## src/rtl/coin_pulse_gen_if.sv

```systemverilog
// Coin front-end bus: raw buttons in, coin codes and status out.
// The master side drives the buttons; the slave side is the front end.
interface coin_pulse_gen_if;
    logic       btn_5;
    logic       btn_10;
    logic [1:0] coin_out;
    logic       coin_valid;
    logic       fifo_full;
    logic       drop_err;
    logic [7:0] coin_total;

    modport master (
        output btn_5,
        output btn_10,
        input  coin_out,
        input  coin_valid,
        input  fifo_full,
        input  drop_err,
        input  coin_total
    );

    modport slave (
        input  btn_5,
        input  btn_10,
        output coin_out,
        output coin_valid,
        output fifo_full,
        output drop_err,
        output coin_total
    );
endinterface

```

## src/rtl/coin_pulse_gen.sv

```systemverilog
// Coin button front end: sync, debounce, edge detect, queue,
// and one registered coin code per press with idle spacing.
module coin_pulse_gen #(
    parameter int DEBOUNCE_CYCLES = 1000000,
    parameter int CNT_W           = 20,
    parameter int GAP_CYCLES      = 4
) (
    input logic             clk,
    input logic             reset,
    coin_pulse_gen_if.slave bus
);

    localparam logic [CNT_W-1:0] CNT_MAX =
        CNT_W'(DEBOUNCE_CYCLES - 1);
    localparam int GW = $clog2(GAP_CYCLES) + 1;
    localparam logic [GW-1:0] GAP_LOAD = GW'(GAP_CYCLES - 1);

    typedef enum logic [1:0] {
        S_IDLE = 2'd0,
        S_EMIT = 2'd1,
        S_GAP  = 2'd2
    } state_t;

    // bit 0 is the 5-unit button, bit 1 the 10-unit button
    logic [1:0]       w_btn;
    logic [1:0]       r_meta;
    logic [1:0]       r_sync;
    logic [1:0]       r_stable;
    logic [1:0]       r_stable_d;
    logic [1:0]       r_rise;
    logic [CNT_W-1:0] r_cnt [2];

    logic             r_pend_v;
    logic [1:0]       r_pend;
    logic             w_pend_v_nxt;
    logic [1:0]       w_pend_nxt;
    logic             w_wr;
    logic [1:0]       w_wr_data;
    logic             w_lost;

    logic [1:0]       r_mem [4];
    logic [1:0]       r_wptr;
    logic [1:0]       r_rptr;
    logic [2:0]       r_count;
    logic             w_empty;
    logic             w_full;
    logic             w_push;
    logic             w_pop;
    logic             w_ovf;

    state_t           r_state;
    state_t           w_state_nxt;
    logic [1:0]       w_code_nxt;
    logic             w_gap_load;
    logic             w_inc;
    logic [GW-1:0]    r_gap;
    logic [1:0]       r_coin;
    logic             r_valid;
    logic             r_drop;
    logic [7:0]       r_total;

    assign w_btn = {bus.btn_10, bus.btn_5};

    // two-flop synchroniser per button
    always_ff @(posedge clk) begin
        if (reset) begin
            r_meta <= '0;
            r_sync <= '0;
        end else begin
            r_meta <= w_btn;
            r_sync <= r_meta;
        end
    end

    // stable value flips only after a full run of differing samples
    always_ff @(posedge clk) begin
        if (reset) begin
            r_stable <= '0;
            for (int i = 0; i < 2; i++) begin
                r_cnt[i] <= '0;
            end
        end else begin
            for (int i = 0; i < 2; i++) begin
                if (r_sync[i] == r_stable[i]) begin
                    r_cnt[i] <= '0;
                end else if (r_cnt[i] == CNT_MAX) begin
                    r_stable[i] <= r_sync[i];
                    r_cnt[i]    <= '0;
                end else begin
                    r_cnt[i] <= r_cnt[i] + 1'b1;
                end
            end
        end
    end

    // registered press pulse on a 0->1 of the stable value
    always_ff @(posedge clk) begin
        if (reset) begin
            r_stable_d <= '0;
            r_rise     <= '0;
        end else begin
            r_stable_d <= r_stable;
            r_rise     <= r_stable & ~r_stable_d;
        end
    end

    // one write per cycle: pending first, then 5, then 10
    always_comb begin
        w_wr         = 1'b0;
        w_wr_data    = 2'b00;
        w_pend_v_nxt = r_pend_v;
        w_pend_nxt   = r_pend;
        w_lost       = 1'b0;
        if (r_pend_v) begin
            w_wr      = 1'b1;
            w_wr_data = r_pend;
            if (r_rise[0]) begin
                w_pend_nxt = 2'b01;
                w_lost     = r_rise[1];
            end else if (r_rise[1]) begin
                w_pend_nxt = 2'b10;
            end else begin
                w_pend_v_nxt = 1'b0;
            end
        end else if (r_rise[0]) begin
            w_wr      = 1'b1;
            w_wr_data = 2'b01;
            if (r_rise[1]) begin
                w_pend_v_nxt = 1'b1;
                w_pend_nxt   = 2'b10;
            end
        end else if (r_rise[1]) begin
            w_wr      = 1'b1;
            w_wr_data = 2'b10;
        end
    end

    // pending slot holds the 10 coin of a simultaneous press
    always_ff @(posedge clk) begin
        if (reset) begin
            r_pend_v <= 1'b0;
            r_pend   <= 2'b00;
        end else begin
            r_pend_v <= w_pend_v_nxt;
            r_pend   <= w_pend_nxt;
        end
    end

    assign w_empty = (r_count == 3'd0);
    assign w_full  = (r_count == 3'd4);
    assign w_push  = w_wr & (~w_full | w_pop);
    assign w_ovf   = w_wr & w_full & ~w_pop;

    // event storage; a pop in the same cycle frees the full slot
    always_ff @(posedge clk) begin
        if (w_push) begin
            r_mem[r_wptr] <= w_wr_data;
        end
    end

    // fifo pointers and occupancy
    always_ff @(posedge clk) begin
        if (reset) begin
            r_wptr  <= 2'd0;
            r_rptr  <= 2'd0;
            r_count <= 3'd0;
        end else begin
            if (w_push) begin
                r_wptr <= r_wptr + 2'd1;
            end
            if (w_pop) begin
                r_rptr <= r_rptr + 2'd1;
            end
            case ({w_push, w_pop})
                2'b10:   r_count <= r_count + 3'd1;
                2'b01:   r_count <= r_count - 3'd1;
                default: r_count <= r_count;
            endcase
        end
    end

    // sticky loss flag for overflow or pending collision
    always_ff @(posedge clk) begin
        if (reset) begin
            r_drop <= 1'b0;
        end else begin
            r_drop <= r_drop | w_ovf | w_lost;
        end
    end

    // output fsm state register
    always_ff @(posedge clk) begin
        if (reset) begin
            r_state <= S_IDLE;
        end else begin
            r_state <= w_state_nxt;
        end
    end

    // output fsm next state
    always_comb begin
        w_state_nxt = r_state;
        unique case (r_state)
            S_IDLE: begin
                if (!w_empty) begin
                    w_state_nxt = S_EMIT;
                end
            end
            S_EMIT: w_state_nxt = S_GAP;
            S_GAP: begin
                if (r_gap == '0) begin
                    w_state_nxt = S_IDLE;
                end
            end
            default: w_state_nxt = S_IDLE;
        endcase
    end

    // output fsm decode: pop, next code, gap load, total bump
    always_comb begin
        w_pop      = (r_state == S_IDLE) && !w_empty;
        w_code_nxt = w_pop ? r_mem[r_rptr] : 2'b00;
        w_gap_load = (r_state == S_EMIT);
        w_inc      = (r_state == S_EMIT) && (r_total != 8'hFF);
    end

    // registered code, valid, gap timer and saturating total
    always_ff @(posedge clk) begin
        if (reset) begin
            r_coin  <= 2'b00;
            r_valid <= 1'b0;
            r_gap   <= '0;
            r_total <= 8'd0;
        end else begin
            r_coin  <= w_code_nxt;
            r_valid <= |w_code_nxt;
            if (w_gap_load) begin
                r_gap <= GAP_LOAD;
            end else if (r_state == S_GAP && r_gap != '0) begin
                r_gap <= r_gap - 1'b1;
            end
            if (w_inc) begin
                r_total <= r_total + 8'd1;
            end
        end
    end

    assign bus.coin_out   = r_coin;
    assign bus.coin_valid = r_valid;
    assign bus.fifo_full  = w_full;
    assign bus.drop_err   = r_drop;
    assign bus.coin_total = r_total;

endmodule

```

## src/flat_wrapper.sv

```systemverilog
// flat-port wrapper written by rule: the top's interface ports become plain ports
module coin_pulse_gen_flat 
#(
    parameter int DEBOUNCE_CYCLES = 1000000,
    parameter int CNT_W           = 20,
    parameter int GAP_CYCLES      = 4
)
  (clk, reset, bus_btn_5, bus_btn_10, bus_coin_out, bus_coin_valid, bus_fifo_full, bus_drop_err, bus_coin_total);
  coin_pulse_gen_if bus_i ();
  input logic clk;
  input logic reset;
  input wire logic [$bits(bus_i.btn_5)-1:0] bus_btn_5;
  input wire logic [$bits(bus_i.btn_10)-1:0] bus_btn_10;
  output wire logic [$bits(bus_i.coin_out)-1:0] bus_coin_out;
  output wire logic [$bits(bus_i.coin_valid)-1:0] bus_coin_valid;
  output wire logic [$bits(bus_i.fifo_full)-1:0] bus_fifo_full;
  output wire logic [$bits(bus_i.drop_err)-1:0] bus_drop_err;
  output wire logic [$bits(bus_i.coin_total)-1:0] bus_coin_total;
  assign bus_i.btn_5 = bus_btn_5;
  assign bus_i.btn_10 = bus_btn_10;
  assign bus_coin_out = bus_i.coin_out;
  assign bus_coin_valid = bus_i.coin_valid;
  assign bus_fifo_full = bus_i.fifo_full;
  assign bus_drop_err = bus_i.drop_err;
  assign bus_coin_total = bus_i.coin_total;
  coin_pulse_gen #(.DEBOUNCE_CYCLES(DEBOUNCE_CYCLES), .CNT_W(CNT_W), .GAP_CYCLES(GAP_CYCLES)) u_core (.clk(clk), .reset(reset), .bus(bus_i));
endmodule
```

## config.mk

```make
export PLATFORM = asap7
export DESIGN_NAME = coin_pulse_gen_flat
export DESIGN_NICKNAME = d
export VERILOG_FILES = /design/src/rtl/coin_pulse_gen_if.sv /design/src/rtl/coin_pulse_gen.sv /design/src/flat_wrapper.sv
export SDC_FILE = /design/constraint.sdc
export NUM_CORES = 1
export LEC_CHECK = 0
export ABC_AREA = 1
export BUFFER_PORTS_ARGS = -buffer_cell BUFx2_ASAP7_75t_R
export CORE_MARGIN = 1.5
export CORE_UTILIZATION = 65
export CORNER = TC
export CTS_BUF_LIST = BUFx8_ASAP7_75t_R
export CTS_CLUSTER_DIAMETER = 30
export DETAILED_ROUTE_END_ITERATION = 12
export PLACE_DENSITY = 0.85
export SLEW_MARGIN = 20
export SYNTH_ARGS = -nofsm -noshare
export SYNTH_HDL_FRONTEND = slang
export SYNTH_SLANG_ARGS = --single-unit
```

## constraint.sdc

```tcl
# times in ps, capacitances in fF
create_clock -name clk -period 645 [get_ports clk]
set_input_delay 129 -clock clk [delete_from_list [all_inputs] [get_ports clk]]
set_output_delay 129 -clock clk [all_outputs]
set_load 1 [all_outputs]
```

## asap7_excerpts/config.mk

```make
# Some lines of asap7/config.mk
# A value set with ?= is a default, which the design's own settings replace.
export DONT_USE_CELLS          = *x1p*_ASAP7* *xp*_ASAP7*
export DONT_USE_CELLS          += SDF* ICG*
export PLACE_DENSITY ?= 0.60
export MIN_ROUTING_LAYER       ?= M2
export MIN_CLK_ROUTING_LAYER   ?= M4
export MAX_ROUTING_LAYER       ?= M7
```

## asap7_excerpts/tech.lef

```lef
# Some lines of asap7/lef/asap7_tech_1x_201209.lef
LAYER M2
  TYPE ROUTING ;
  DIRECTION HORIZONTAL ;
  WIDTH 0.018 ;
  PITCH 0.045 0.036 ;
END M2
LAYER M3
  TYPE ROUTING ;
  DIRECTION VERTICAL ;
  PITCH 0.036 ;
  WIDTH 0.018 ;
END M3
LAYER M4
  TYPE ROUTING ;
  DIRECTION HORIZONTAL ;
  PITCH 0.048 ;
  WIDTH 0.024 ;
END M4
LAYER M5
  TYPE ROUTING ;
  DIRECTION VERTICAL ;
  PITCH 0.048 ;
  WIDTH 0.024 ;
END M5
LAYER M6
  TYPE ROUTING ;
  DIRECTION HORIZONTAL ;
  PITCH 0.064 ;
  WIDTH 0.032 ;
END M6
LAYER M7
  TYPE ROUTING ;
  DIRECTION VERTICAL ;
  PITCH 0.064 ;
  WIDTH 0.032 ;
  TYPE ROUTING ;
  DIRECTION VERTICAL ;
END M7
# Some lines of asap7/lef/asap7sc7p5t_28_R_1x_220121a.lef
SITE asap7sc7p5t
  CLASS CORE ;
  SIZE 0.054 BY 0.270 ;
END asap7sc7p5t
```

## asap7_excerpts/setRC.tcl

```tcl
# Some lines of asap7/setRC.tcl
# Resistance in kohm and capacitance in fF, per um of wire. Final timing uses extracted values instead.
set_layer_rc -layer M2 -resistance 4.62311E-02 -capacitance 1.84542E-01
set_layer_rc -layer M3 -resistance 3.63251E-02 -capacitance 1.53955E-01
set_layer_rc -layer M4 -resistance 2.03083E-02 -capacitance 1.89434E-01
set_layer_rc -layer M5 -resistance 1.93005E-02 -capacitance 1.71593E-01
set_layer_rc -layer M6 -resistance 1.18619E-02 -capacitance 1.76146E-01
set_layer_rc -layer M7 -resistance 1.25311E-02 -capacitance 1.47030E-01
set_wire_rc -signal -resistance 3.23151E-02 -capacitance 1.73323E-01
set_wire_rc -clock -resistance 5.13971E-02 -capacitance 1.44549E-01
```

## asap7_excerpts/cells.lib

```liberty
/* Parts of the Liberty data used for synthesis and timing (excerpt, values as in the source). It
   holds, for a selection of cell families, the type with the most instances after synthesis of run
   1. Some cells of the worst setup path after layout of run 1 are included. Some of that path's
   arcs have their delay table, with only the index points near the path's slews and loads. Of an
   arc's conditions, only those that set its delay on the path are kept. All files have the units
   and conditions of the first. Other cells, attributes and tables are omitted. */
/* asap7/lib/NLDM/asap7sc7p5t_INVBUF_RVT_TT_nldm_220122.lib.gz */
library (asap7sc7p5t_INVBUF_RVT_TT_nldm_211120) {
  delay_model : table_lookup;
  capacitive_load_unit (1,ff);
  leakage_power_unit : "1pW";
  time_unit : "1ps";
  voltage_unit : "1V";
  nom_temperature : 25;
  nom_voltage : 0.7;
  operating_conditions (PVT_0P7V_25C) {
    process : 1;
    temperature : 25;
    voltage : 0.7;
  }
  lu_table_template (delay_template_7x7_x1) {
    variable_1 : input_net_transition;
    variable_2 : total_output_net_capacitance;
  }
  cell (BUFx2_ASAP7_75t_R) {
    area : 0.0729;
    pin (Y) {
      direction : output;
      function : "A";
      timing () {
        related_pin : "A";
        timing_sense : positive_unate;
        timing_type : combinational;
        cell_rise (delay_template_7x7_x1) {
          index_1 ("5, 10");
          index_2 ("5.76, 11.52, 23.04, 46.08");
          values ( \
            "26.5415, 38.1179, 60.9729, 106.576", \
            "28.3809, 39.8884, 62.7182, 108.327" \
          );
        }
      }
    }
    pin (A) {
      direction : input;
      capacitance : 0.534279;
    }
  }
  cell (INVx1_ASAP7_75t_R) {
    area : 0.04374;
    leakage_power () {
      value : 51.1588;
    }
    pin (Y) {
      direction : output;
      function : "!A";
    }
    pin (A) {
      direction : input;
      capacitance : 0.619928;
    }
  }
  cell (INVx2_ASAP7_75t_R) {
    area : 0.05832;
    pin (Y) {
      direction : output;
      function : "!A";
      timing () {
        related_pin : "A";
        timing_sense : negative_unate;
        timing_type : combinational;
        cell_fall (delay_template_7x7_x1) {
          index_1 ("80, 160");
          index_2 ("11.52, 23.04");
          values ( \
            "46.77, 67.9027", \
            "62.7872, 91.71" \
          );
        }
      }
    }
    pin (A) {
      direction : input;
      capacitance : 1.19281;
    }
  }
}
/* asap7/lib/NLDM/asap7sc7p5t_OA_RVT_TT_nldm_211120.lib.gz */
library (asap7sc7p5t_OA_RVT_TT_nldm_211120) {
  lu_table_template (delay_template_7x7_x1) {
    variable_1 : input_net_transition;
    variable_2 : total_output_net_capacitance;
  }
  cell (OA21x2_ASAP7_75t_R) {
    area : 0.10206;
    pin (Y) {
      direction : output;
      function : "(A1 * B) + (A2 * B)";
      timing () {
        related_pin : "B";
        timing_sense : positive_unate;
        timing_type : combinational;
        when : "(A1 * !A2)";
        cell_fall (delay_template_7x7_x1) {
          index_1 ("5, 10, 20, 40, 80, 160");
          index_2 ("1.44, 2.88, 5.76");
          values ( \
            "16.9089, 19.8966, 25.0504", \
            "18.7101, 21.695, 26.8477", \
            "22.3075, 25.2924, 30.4652", \
            "28.3945, 31.4929, 36.7573", \
            "36.7889, 40.1235, 45.6043", \
            "48.1863, 51.918, 57.7729" \
          );
        }
      }
    }
    pin (A1) {
      direction : input;
      capacitance : 0.554684;
    }
    pin (A2) {
      direction : input;
      capacitance : 0.584891;
    }
    pin (B) {
      direction : input;
      capacitance : 0.572654;
    }
  }
}
/* asap7/lib/NLDM/asap7sc7p5t_SEQ_RVT_TT_nldm_220123.lib */
library (asap7sc7p5t_SEQ_RVT_TT_nldm_220123) {
  cell (DFFHQNx1_ASAP7_75t_R) {
    area : 0.2916;
    leakage_power () {
      value : 229.737;
    }
    pin (QN) {
      direction : output;
      function : "IQN";
    }
    pin (CLK) {
      direction : input;
      capacitance : 0.474736;
    }
    pin (D) {
      direction : input;
      capacitance : 0.558822;
    }
    ff (IQN,IQNN) {
      clocked_on : "CLK";
      next_state : "!D";
    }
  }
}
/* asap7/lib/NLDM/asap7sc7p5t_SIMPLE_RVT_TT_nldm_211120.lib.gz */
library (asap7sc7p5t_SIMPLE_RVT_TT_nldm_211120) {
  lu_table_template (delay_template_7x7_x1) {
    variable_1 : input_net_transition;
    variable_2 : total_output_net_capacitance;
  }
  cell (NAND2x2_ASAP7_75t_R) {
    area : 0.1458;
    pin (Y) {
      direction : output;
      function : "(!A) + (!B)";
      timing () {
        related_pin : "A";
        timing_sense : negative_unate;
        timing_type : combinational;
        cell_rise (delay_template_7x7_x1) {
          index_1 ("10, 20");
          index_2 ("11.52, 23.04");
          values ( \
            "32.3737, 55.2773", \
            "36.0475, 58.9927" \
          );
        }
      }
    }
    pin (A) {
      direction : input;
      capacitance : 1.92205;
    }
    pin (B) {
      direction : input;
      capacitance : 2.03952;
    }
  }
  cell (NOR2x1_ASAP7_75t_R) {
    area : 0.08748;
    leakage_power () {
      value : 82.0628;
    }
    pin (Y) {
      direction : output;
      function : "(!A * !B)";
      timing () {
        related_pin : "A";
        timing_sense : negative_unate;
        timing_type : combinational;
        cell_fall (delay_template_7x7_x1) {
          index_1 ("40, 80, 160");
          index_2 ("0.72, 1.44, 2.88");
          values ( \
            "18.1092, 21.9899, 28.065", \
            "24.4864, 29.4085, 37.7984", \
            "33.0952, 39.8485, 51.2644" \
          );
        }
      }
    }
    pin (A) {
      direction : input;
      capacitance : 1.00136;
    }
    pin (B) {
      direction : input;
      capacitance : 1.01718;
    }
  }
}
```

Cells and area after synthesis of run 1, for the excerpt's cell types
Instances and area
  DFFHQNx1: count 87, area of all instances 25.369 µm²
  NOR2x1: count 86, area of all instances 7.523 µm²
  INVx1: count 63, area of all instances 2.756 µm²
  OA21x2: count 17, area of all instances 1.735 µm²
  NAND2x2: count 7, area of all instances 1.021 µm²
  BUFx2: count 2, area of all instances 0.146 µm²
  INVx2: count 1, area of all instances 0.058 µm²
  other types (22): count 216, area of all instances 24.392 µm²
  total: count 479, area of all instances 63.000 µm²

Cell delays on the worst setup path of the routed design of run 1
Extracted parasitics: loads include the wires, and delays are computed at the effective capacitance, not at the whole load.
Launch
  path kind: input -> register
  input arrival: 129.0 ps
Arc by arc
  BUFx2: pins A->Y, transitions rise->rise, wire delay to the input 0.0 ps, input transition 0.1 ps, fanout 16, load capacitance 18.78 fF, cell delay 47.2 ps, output arrival 176.3 ps
  INVx2: pins A->Y, transitions rise->fall, wire delay to the input 6.5 ps, input transition 95.1 ps, fanout 20, load capacitance 17.31 fF, cell delay 60.1 ps, output arrival 242.9 ps
  OA21x2: pins B->Y, transitions fall->fall, wire delay to the input 1.1 ps, input transition 81.3 ps, fanout 1, load capacitance 0.78 fF, cell delay 35.4 ps, output arrival 279.4 ps
  OA21x2: pins B->Y, transitions fall->fall, wire delay to the input 0.1 ps, input transition 9.7 ps, fanout 2, load capacitance 2.60 fF, cell delay 20.9 ps, output arrival 300.4 ps
  NAND2x2: pins A->Y, transitions fall->rise, wire delay to the input 0.3 ps, input transition 15.5 ps, fanout 19, load capacitance 22.22 fF, cell delay 53.1 ps, output arrival 353.7 ps
  NOR2x1: pins A->Y, transitions rise->fall, wire delay to the input 6.6 ps, input transition 113.3 ps, fanout 1, load capacitance 0.75 fF, cell delay 28.3 ps, output arrival 388.7 ps
At the end point
  data arrival time: 388.7 ps
  data required time: 689.9 ps
  path slack: 301.1 ps

==> impl_metrics.json, run 1 <==
{
  "outcome": "complete, no violations",
  "vias": 3595,
  "synth_xor_area_frac": 0.0738,
  "cp.required_ps": 690,
  "clkTransAtPathRegs_ps": 19,
  "cts_htree_levels": 3,
  "final.period_utilization": 0.533,
  "slew-limit-headroom": 0.645,
  "drv_slew": 0,
  "post-cts-setup-buffers": 0,
  "syn_area_um2": 63.0,
  "gp_congestion": 0.528,
  "crit_top_cell": "OA21x2",
  "drt.antenna.violating_nets": 0,
  "fin_crit_ps": 344,
  "power_density_mw_per_mm2": 5900,
  "syn_nets": 483,
  "synth_cell_types": 29,
  "fin_nets": 504,
  "worstHoldPathType": "flip-flop to flip-flop",
  "power_mw": 0.399,
  "synth-adder-area-share": 0,
  "numCtsBuffers": 9,
  "layout-drive-gt1-share": 0.228,
  "cts_resized": 0,
  "fillers": 473,
  "fin_skew_ps": 4.09,
  "worstSetupPathType": "input pin to flip-flop",
  "fin_util": 0.709,
  "cp_slowest_cell": "INVx2",
  "dp.cells": 561,
  "syn_avg_cell_area_um2": 0.132,
  "drtIter0Drc": 132,
  "ir_drop_mv": 2.69,
  "worstPathArrival_ps": 389,
  "crit_path_start_kind": "input pin",
  "path_delay_family": "buffers and inverters",
  "routed_wl_um": 816,
  "cts.sinks": 87,
  "synth_comb_area_leader": "simple AND/OR/NAND/NOR gates",
  "core.rowCount": 36,
  "grt_setup_unrepaired": "false",
  "synth_seq_area_share": 0.403,
  "clk_path_buf_depth": 2,
  "cts_tree": "done",
  "die_h_um": 12.8,
  "leakage_nw": 57.7,
  "n_antenna_cell": 0,
  "register_area_um2": 25.4,
  "finalSetupViolations": 0,
  "grt_pass1_wl_um": 1460,
  "post_drt_wl_per_cell_um": 1.41,
  "crit_path_max_fanout": 20,
  "drc": 0,
  "via_per_inst": 6.23,
  "io_buffers": 16,
  "io_pins": 17,
  "end_kind": "flip-flop",
  "path_cells": "BUFx2 -> INVx2 -> OA21x2 -> OA21x2 -> NAND2x2 -> NOR2x1",
  "cp_num_buf_inv": 2,
  "grt_pass1_vias": 3578,
  "track_usage": 0.0655,
  "syn_to_final_growth_pct": 7.48,
  "clock_latency_ps": 55,
  "stdcell_count": 577,
  "synth_compound_area_frac": 0.137,
  "cap_violations": 0,
  "dp_hpwl_um": 628,
  "grt_max_degree": 21,
  "grt_overflow": 0,
  "multi_input_area_um2": 34.1,
  "yosysWarnings": 1,
  "start_util": 0.659,
  "syn_inst": 479,
  "setup_tns_ps": 0,
  "max_freq_ghz": 2.91,
  "die_w_um": 12.8,
  "synthSimpleGateAreaFrac": 0.330,
  "firstDrtPassIters": 3,
  "dieArea_um2": 165,
  "synth-seq-cells": 87,
  "holdBufCountCts": 0,
  "core_um2": 95.5,
  "hold_viol": 0,
  "cts_root_buf": "BUFx8",
  "max_stage_delay_ps": 60,
  "tightest_slew_ps": 114
}
[sequential cells by signal (all words and copies together), names as in the netlist, named ones only]
| name | count |
|---|---|
| u_core.bus.coin_out | 2 |
| u_core.bus.coin_total | 8 |
| u_core.bus.coin_valid | 1 |
| u_core.bus.drop_err | 1 |
| u_core.r_cnt | 40 |
| u_core.r_count | 3 |
| u_core.r_gap | 3 |
| u_core.r_mem | 8 |
| u_core.r_meta | 2 |
| u_core.r_pend | 2 |
| u_core.r_pend_v | 1 |
| u_core.r_rise | 2 |
| u_core.r_rptr | 2 |
| u_core.r_stable | 2 |
| u_core.r_stable_d | 2 |
| u_core.r_state | 2 |
| u_core.r_sync | 2 |
| u_core.r_wptr | 2 |
[power by group]
group	switching [mW]	internal, mW
registers	0.0112	0.183
clock network	0.0605	0.0528
logic	0.0535	0.0381
[cells in the mapped netlist]
library cell,number,share of area
AO21x1,7,0.0097
BUFx12f,1,0.0042
AND4x1,2,0.0032
BUFx4f,2,0.0037
OA21x2,17,0.028
NOR3x1,3,0.0076
DFFHQNx1,87,0.40
BUFx3,1,0.0014
AND3x1,15,0.021
OR4x1,4,0.0065
AOI21x1,24,0.044
XNOR2x2,8,0.020
AOI211x1,2,0.0056
AND2x2,15,0.021
OAI21x1,23,0.043
OR2x2,7,0.0097
XOR2x2,21,0.053
NAND3x1,12,0.031
INVx2,1,0.00093
OR3x1,10,0.014
NOR2x2,4,0.0093
INVx1,63,0.044
OA211x2,3,0.0056
NAND2x1,50,0.069
AND2x4,1,0.0023
NOR2x1,86,0.12
BUFx2,2,0.0023
AO22x1,1,0.0021
NAND2x2,7,0.016
[layout by cell type, fill, tap and decap left out, types with 7 or more instances in the layout]
cell,count
DFFHQNx1,87
NOR2x1,86
INVx1,64
NAND2x1,50
AOI21x1,24
OAI21x1,23
XOR2x2,21
OA21x2,17
BUFx2,16
AND2x2,15
AND3x1,15
NAND3x1,12
OR3x1,10
BUFx8,9
XNOR2x2,8
NAND2x2,7
AO21x1,7
OR2x2,7
[final cells by class]
| type | instances | area share |
|---|---|---|
| Multi-Input combinational cell | 322 | 0.503 |
| Clock inverter | 7 | 0.00883 |
| Timing Repair Buffer | 16 | 0.0172 |
| Sequential cell | 87 | 0.375 |
| Inverter | 64 | 0.0416 |
| Tap cell | 72 | 0.0310 |
| Clock buffer | 9 | 0.0233 |
[metrics by stage]
stage | cell area, um^2 | hold slack (ps) | worst slack, ps
CTS | 67.7 | 48.3 | 307
floorplan | 63.0 | 48.9 | 324
global placement | 65.5 | 49.6 | 257
finish | 67.7 | 47.8 | 301
global route | 67.7 | 49.3 | 292
detailed placement | 65.5 | 49.6 | 254
[metal layers]
metal / vias to the layer above / GRT usage / wire [um]
M1: 1547 / - / -
M2: 1946 / 0.145 / 342
M3: 81 / 0.137 / 422
M4: 21 / 0.0156 / 34
M5: 0 / 0.0200 / 17
M6: 0 / 0 / 0
M7: - / 0 / 0
[path summary, 6_finish.rpt]
check / from / end / cells after the start / slack (ps)
hold reg to reg: u_core.r_meta[0]$_SDFF_PP0_ / u_core.r_sync[0]$_SDFF_PP0_ / 1 / 48
setup / recovery: reset / u_core.r_cnt[0][10]$_SDFF_PN0_ / 6 / 301
setup reg to reg: u_core.r_cnt[1][0]$_SDFF_PN0_ / u_core.r_cnt[1][18]$_SDFF_PN0_ / 7 / 369
hold / removal: u_core.r_meta[0]$_SDFF_PP0_ / u_core.r_sync[0]$_SDFF_PP0_ / 1 / 48
[cell families after synthesis]
kind of cell | after synthesis
buf+inv | 70
simple gates | 216
flops | 87
xor+xnor | 29
compound gates | 77
No activity file was read; power rests on OpenSTA's default activity.
==> run 2, diff against run 1 <==
Settings changed: CORE_UTILIZATION 65 to 63, PLACE_DENSITY 0.85 to 0.83.
Clock period 645 ps to 320 ps, I/O delays scaled along.
==> run 2 against run 1 <==
Effect of this change: global-route usage fell by 0.26 points; setup slack got worse by 260 ps; final area rose by 0.47%; die area rose by 2.4%; critical endpoint is now u_core.r_cnt[1][17]$_SDFF_PN0_.
==> impl_metrics.json, run 2 (same netlist as run 1, synthesis figures left out) <==
{
  "fillers": 522,
  "fin_util": 0.704,
  "holdBufCountCts": 0,
  "io_pins": 17,
  "fin_nets": 506,
  "power_density_mw_per_mm2": 12000,
  "start_util": 0.652,
  "ir_drop_mv": 5.08,
  "firstDrtPassIters": 4,
  "clk_path_buf_depth": 2,
  "numCtsBuffers": 9,
  "grt_max_degree": 20,
  "stdcell_count": 579,
  "vias": 3607,
  "largest-register": "u_core.r_cnt",
  "syn_to_final_growth_pct": 7.98,
  "dieArea_um2": 169,
  "route.m4.wl_um": 34,
  "gp_congestion": 0.539,
  "cts.sinks": 87,
  "die_w_um": 13,
  "post-cts-setup-buffers": 0,
  "worstHoldPathType": "input pin to flip-flop",
  "max_freq_ghz": 3.63,
  "final_cell_mix": "DFFHQNx1, NOR2x1, INVx1, NAND2x1, AOI21x1",
  "routed_wl_um": 809,
  "final_common_cell": "DFFHQNx1",
  "slew-limit-headroom": 0.637,
  "drt-m2-wl_um": 348,
  "die_h_um": 13,
  "finalSetupViolations": 0,
  "via_per_inst": 6.23,
  "drv_slew": 0,
  "register_area_um2": 25.4,
  "dpl_cell_area_um2": 65.7,
  "cts_htree_levels": 3,
  "n_antenna_cell": 0,
  "crit_path_start_kind": "flip-flop",
  "cap_violations": 0,
  "dp_hpwl_um": 604,
  "grt_overflow": 0,
  "setup_tns_ps": 0,
  "drt.antenna.violating_nets": 0,
  "drtIter0Drc": 64,
  "worstPathArrival_ps": 314,
  "io_buffers": 16,
  "finish.instance_area_um2": 68.0,
  "post_drt_wl_per_cell_um": 1.40,
  "cts_tree": "done",
  "grt_pass1_vias": 3489,
  "fin_skew_ps": 4.05,
  "cts_resized": 0,
  "worstSetupPathType": "flip-flop to flip-flop",
  "final.period_utilization": 0.860,
  "grt_setup_unrepaired": "false",
  "track_usage": 0.0629,
  "tightest_slew_ps": 116,
  "core_um2": 96.6,
  "grt_pass1_wl_um": 1430,
  "dp.cells": 563,
  "outcome": "complete, no violations",
  "largest_reg_flops": 40,
  "cp.required_ps": 359,
  "core.rowCount": 36,
  "multi_input_area_um2": 34.1,
  "wl_m3_um": 409,
  "end_kind": "flip-flop",
  "fin_crit_ps": 275,
  "clkTransAtPathRegs_ps": 17,
  "leakage_nw": 58.1,
  "crit_path_max_fanout": 18,
  "hold_viol": 0,
  "layout-drive-gt1-share": 0.231,
  "clock_latency_ps": 55,
  "drc": 0,
  "cts_root_buf": "BUFx8"
}
==> run 2: cell count changes in the layout (fill, tap and decap cells not counted), sizes merged <==
cell  change
BUF       +4
INV       -2
==> run 2: metal layers <==
metal | vias to the layer above | share of wire | track usage
M1 | 1551 | - | -
M2 | 1930 | 0.43 | 0.138
M3 | 101 | 0.51 | 0.131
M4 | 25 | 0.042 | 0.0162
M5 | 0 | 0.021 | 0.0203
M6 | 0 | 0 | 0
M7 | - | 0 | 0
==> run 2: per-stage QoR <==
step | power (mW) | hold WS [ps] | setup slack [ps]
after global routing | 0.843 | 26.6 | 38.4
after global placement | 0.587 | 49.1 | 53.0
after CTS | 0.823 | 28.7 | 47.8
final | 0.817 | 29.3 | 44.7
after floorplan | 0.566 | 48.9 | 57.0
after detailed placement | 0.591 | 50.0 | 48.6
==> run 2: final timing paths <==
check	slack (ps)	to	from	cells past startpoint
setup reg to reg	45	u_core.r_cnt[1][17]$_SDFF_PN0_	u_core.r_cnt[1][0]$_SDFF_PN0_	7
setup / recovery	45	u_core.r_cnt[1][17]$_SDFF_PN0_	u_core.r_cnt[1][0]$_SDFF_PN0_	7
hold / removal	29	u_core.r_meta[0]$_SDFF_PP0_	bus_btn_5	2
hold reg to reg	50	u_core.r_sync[1]$_SDFF_PP0_	u_core.r_meta[1]$_SDFF_PP0_	1
==> run 2: layout make-up <==
class,count,area share
multi-input cells,322,0.501
clock inverters,5,0.00579
well taps,72,0.0309
clock buffers,11,0.0283
flip-flops and latches,87,0.373
repair buffers,18,0.0197
inverters,64,0.0414
==> run 2: power breakdown <==
| group | switching (mW) | internal (mW) | leakage (nW) |
|---|---|---|---|
| clock | 0.116 | 0.123 | 3.06 |
| sequential | 0.0224 | 0.370 | 19.1 |
| combinational | 0.109 | 0.0772 | 36.0 |
==> run 2: worst max-delay path, stage by stage, from the launching register on <==
cell and delay [ps]:
DFFHQNx1 70, NOR2x2 28, NAND2x2 29, NOR2x2 20
AND2x4 23, NAND2x2 18, NAND2x2 37, AOI21x1 24
==> run 3, diff against run 2 <==
Settings changed: CORE_ASPECT_RATIO from default to 1.75, CORE_UTILIZATION 63 to 65, PLACE_DENSITY 0.83 to 0.85.
Clock period 320 ps to 350 ps, I/O delays scaled along.
==> run 3 against run 2 <==
Effect of this change: count of clock-buffer cells in the layout fell by 1; final cell count rose by 3.8%; sequential cell count did not move; combinational power fell by 8%; register-to-register slack improved by 28 ps.
==> impl_metrics.json, run 3 (same netlist as run 1, synthesis figures left out) <==
{
  "power_density_mw_per_mm2": 10800,
  "cts_root_buf": "BUFx8",
  "swShare": 0.306,
  "core.rowCount": 47,
  "dieArea_um2": 167,
  "p_comb_frac": 0.233,
  "drt.antenna.violating_nets": 0,
  "dp.cells": 585,
  "post-cts-setup-buffers": 0,
  "numCtsBuffers": 9,
  "vias": 3541,
  "fin_nets": 506,
  "clock_latency_ps": 54,
  "worstSetupPathType": "flip-flop to flip-flop",
  "p_switching_mw": 0.226,
  "grt_pass1_vias": 3578,
  "die_h_um": 16.0,
  "power.internal_mw": 0.512,
  "ir_drop_mv": 3.16,
  "path_delay_family": "simple AND/OR/NAND/NOR gates",
  "cts_htree_levels": 3,
  "cts_tree": "done",
  "stdcell_count": 601,
  "finalSetupViolations": 0,
  "drc": 0,
  "tightest_slew_ps": 111,
  "cp.required_ps": 388,
  "grt_max_degree": 20,
  "reg2reg_slack_ps": 73,
  "fin_skew_ps": 3.33,
  "path_cells": "NOR2x2 -> NAND2x2 -> NOR2x2 -> AND2x4 -> NAND2x2 -> NAND2x2 -> AOI21x1",
  "io_buffers": 16,
  "power_mw": 0.739,
  "grt_setup_unrepaired": "false",
  "worstPathArrival_ps": 316,
  "routed_wl_um": 853,
  "pwr-share-clk": 0.281,
  "firstDrtPassIters": 3,
  "layout-drive-gt1-share": 0.231,
  "holdBufCountCts": 0,
  "die_w_um": 10.4,
  "final_common_cell": "DFFHQNx1",
  "grt_pass1_wl_um": 1490,
  "sequentialPowerShare": 0.486,
  "fin_crit_ps": 277,
  "slew-limit-headroom": 0.654,
  "end_kind": "flip-flop",
  "hold_viol": 0,
  "core_um2": 93.9,
  "cts.sinks": 87,
  "max_freq_ghz": 3.61,
  "cp_num_buf_inv": 0,
  "dp_hpwl_um": 685,
  "clk_path_buf_depth": 2,
  "via_per_inst": 5.89,
  "outcome": "complete, no violations",
  "crit_top_cell": "NAND2x2",
  "io_pins": 17,
  "drv_slew": 0,
  "crit_path_max_fanout": 18,
  "worstHoldPathType": "input pin to flip-flop",
  "max_stage_delay_ps": 71,
  "post_drt_wl_per_cell_um": 1.42,
  "setup_tns_ps": 0,
  "fillers": 502,
  "leakage_nw": 57.9,
  "drtIter0Drc": 32,
  "crit_path_start_kind": "flip-flop",
  "largest_reg_flops": 40,
  "syn_to_final_growth_pct": 8.79,
  "grt_overflow": 0,
  "track_usage": 0.0662,
  "cp_slowest_cell": "DFFHQNx1",
  "start_util": 0.671,
  "largest-register": "u_core.r_cnt",
  "cap_violations": 0,
  "final_cell_mix": "DFFHQNx1, NOR2x1, INVx1, NAND2x1, AOI21x1",
  "cts_resized": 0,
  "n_antenna_cell": 0,
  "final.period_utilization": 0.792,
  "gp_congestion": 0.520,
  "clkTransAtPathRegs_ps": 18
}
run 3: cell types whose count changed in the layout (fill, tap and decap cells not counted), sizes merged:
| cell | previous run | this run |
|---|---|---|
| BUF | 29 | 28 |
| INV | 69 | 70 |
run 3: worst paths after layout:
kind,startpoint,end,cells past startpoint
worst max register to register,u_core.r_cnt[1][0]$_SDFF_PN0_,u_core.r_cnt[1][19]$_SDFF_PN0_,7
worst min register to register,u_core.r_meta[0]$_SDFF_PP0_,u_core.r_sync[0]$_SDFF_PP0_,1
worst min-delay path,bus_btn_10,u_core.r_meta[1]$_SDFF_PP0_,2
worst max-delay path,u_core.r_cnt[1][0]$_SDFF_PN0_,u_core.r_cnt[1][19]$_SDFF_PN0_,7
run 3: metrics by stage:
stage,setup WS (ps),hold slack (ps),instance area (um^2),util
after global routing,62.7,33.3,68.5,0.730
after detailed placement,76.7,49.3,66.4,0.707
after floorplan,87.0,48.9,63.0,-
after CTS,74.4,34.8,68.5,0.730
after global placement,81.9,49.3,66.4,0.707
final,72.7,35.5,68.5,0.730
run 3: cell type report:
type,count,area [um^2],area share
Multi-Input combinational cell,322,34.1,0.497
Clock buffer,10,1.75,0.0255
Timing Repair Buffer,18,1.34,0.0196
Clock inverter,6,0.437,0.00638
Tap cell,94,2.74,0.0400
Sequential cell,87,25.4,0.370
Inverter,64,2.81,0.0411
run 3: power groups by stage:
stage | Sequential [mW] | Combinational, mW | Clock [mW]
floorplan | 0.367 | 0.150 | 0
global placement | 0.369 | 0.170 | 0
detailed placement | 0.370 | 0.173 | 0
CTS | 0.359 | 0.174 | 0.209
global route | 0.360 | 0.183 | 0.217
finish | 0.359 | 0.172 | 0.208
run 3: worst reg2reg max path: stages, from the launching register on:
cell and delay [ps]:
DFFHQNx1 71, NOR2x2 28, NAND2x2 30, NOR2x2 21, AND2x4 23, NAND2x2 18, NAND2x2 42, AOI21x1 28
run 3: metal layers:
layer,vias up,global-route usage,routed length (um)
M6,0,0,0
M3,59,0.159,500
M1,1551,-,-
M7,-,0,0
M4,21,0.0163,25
M5,0,0.0220,26
M2,1910,0.119,300
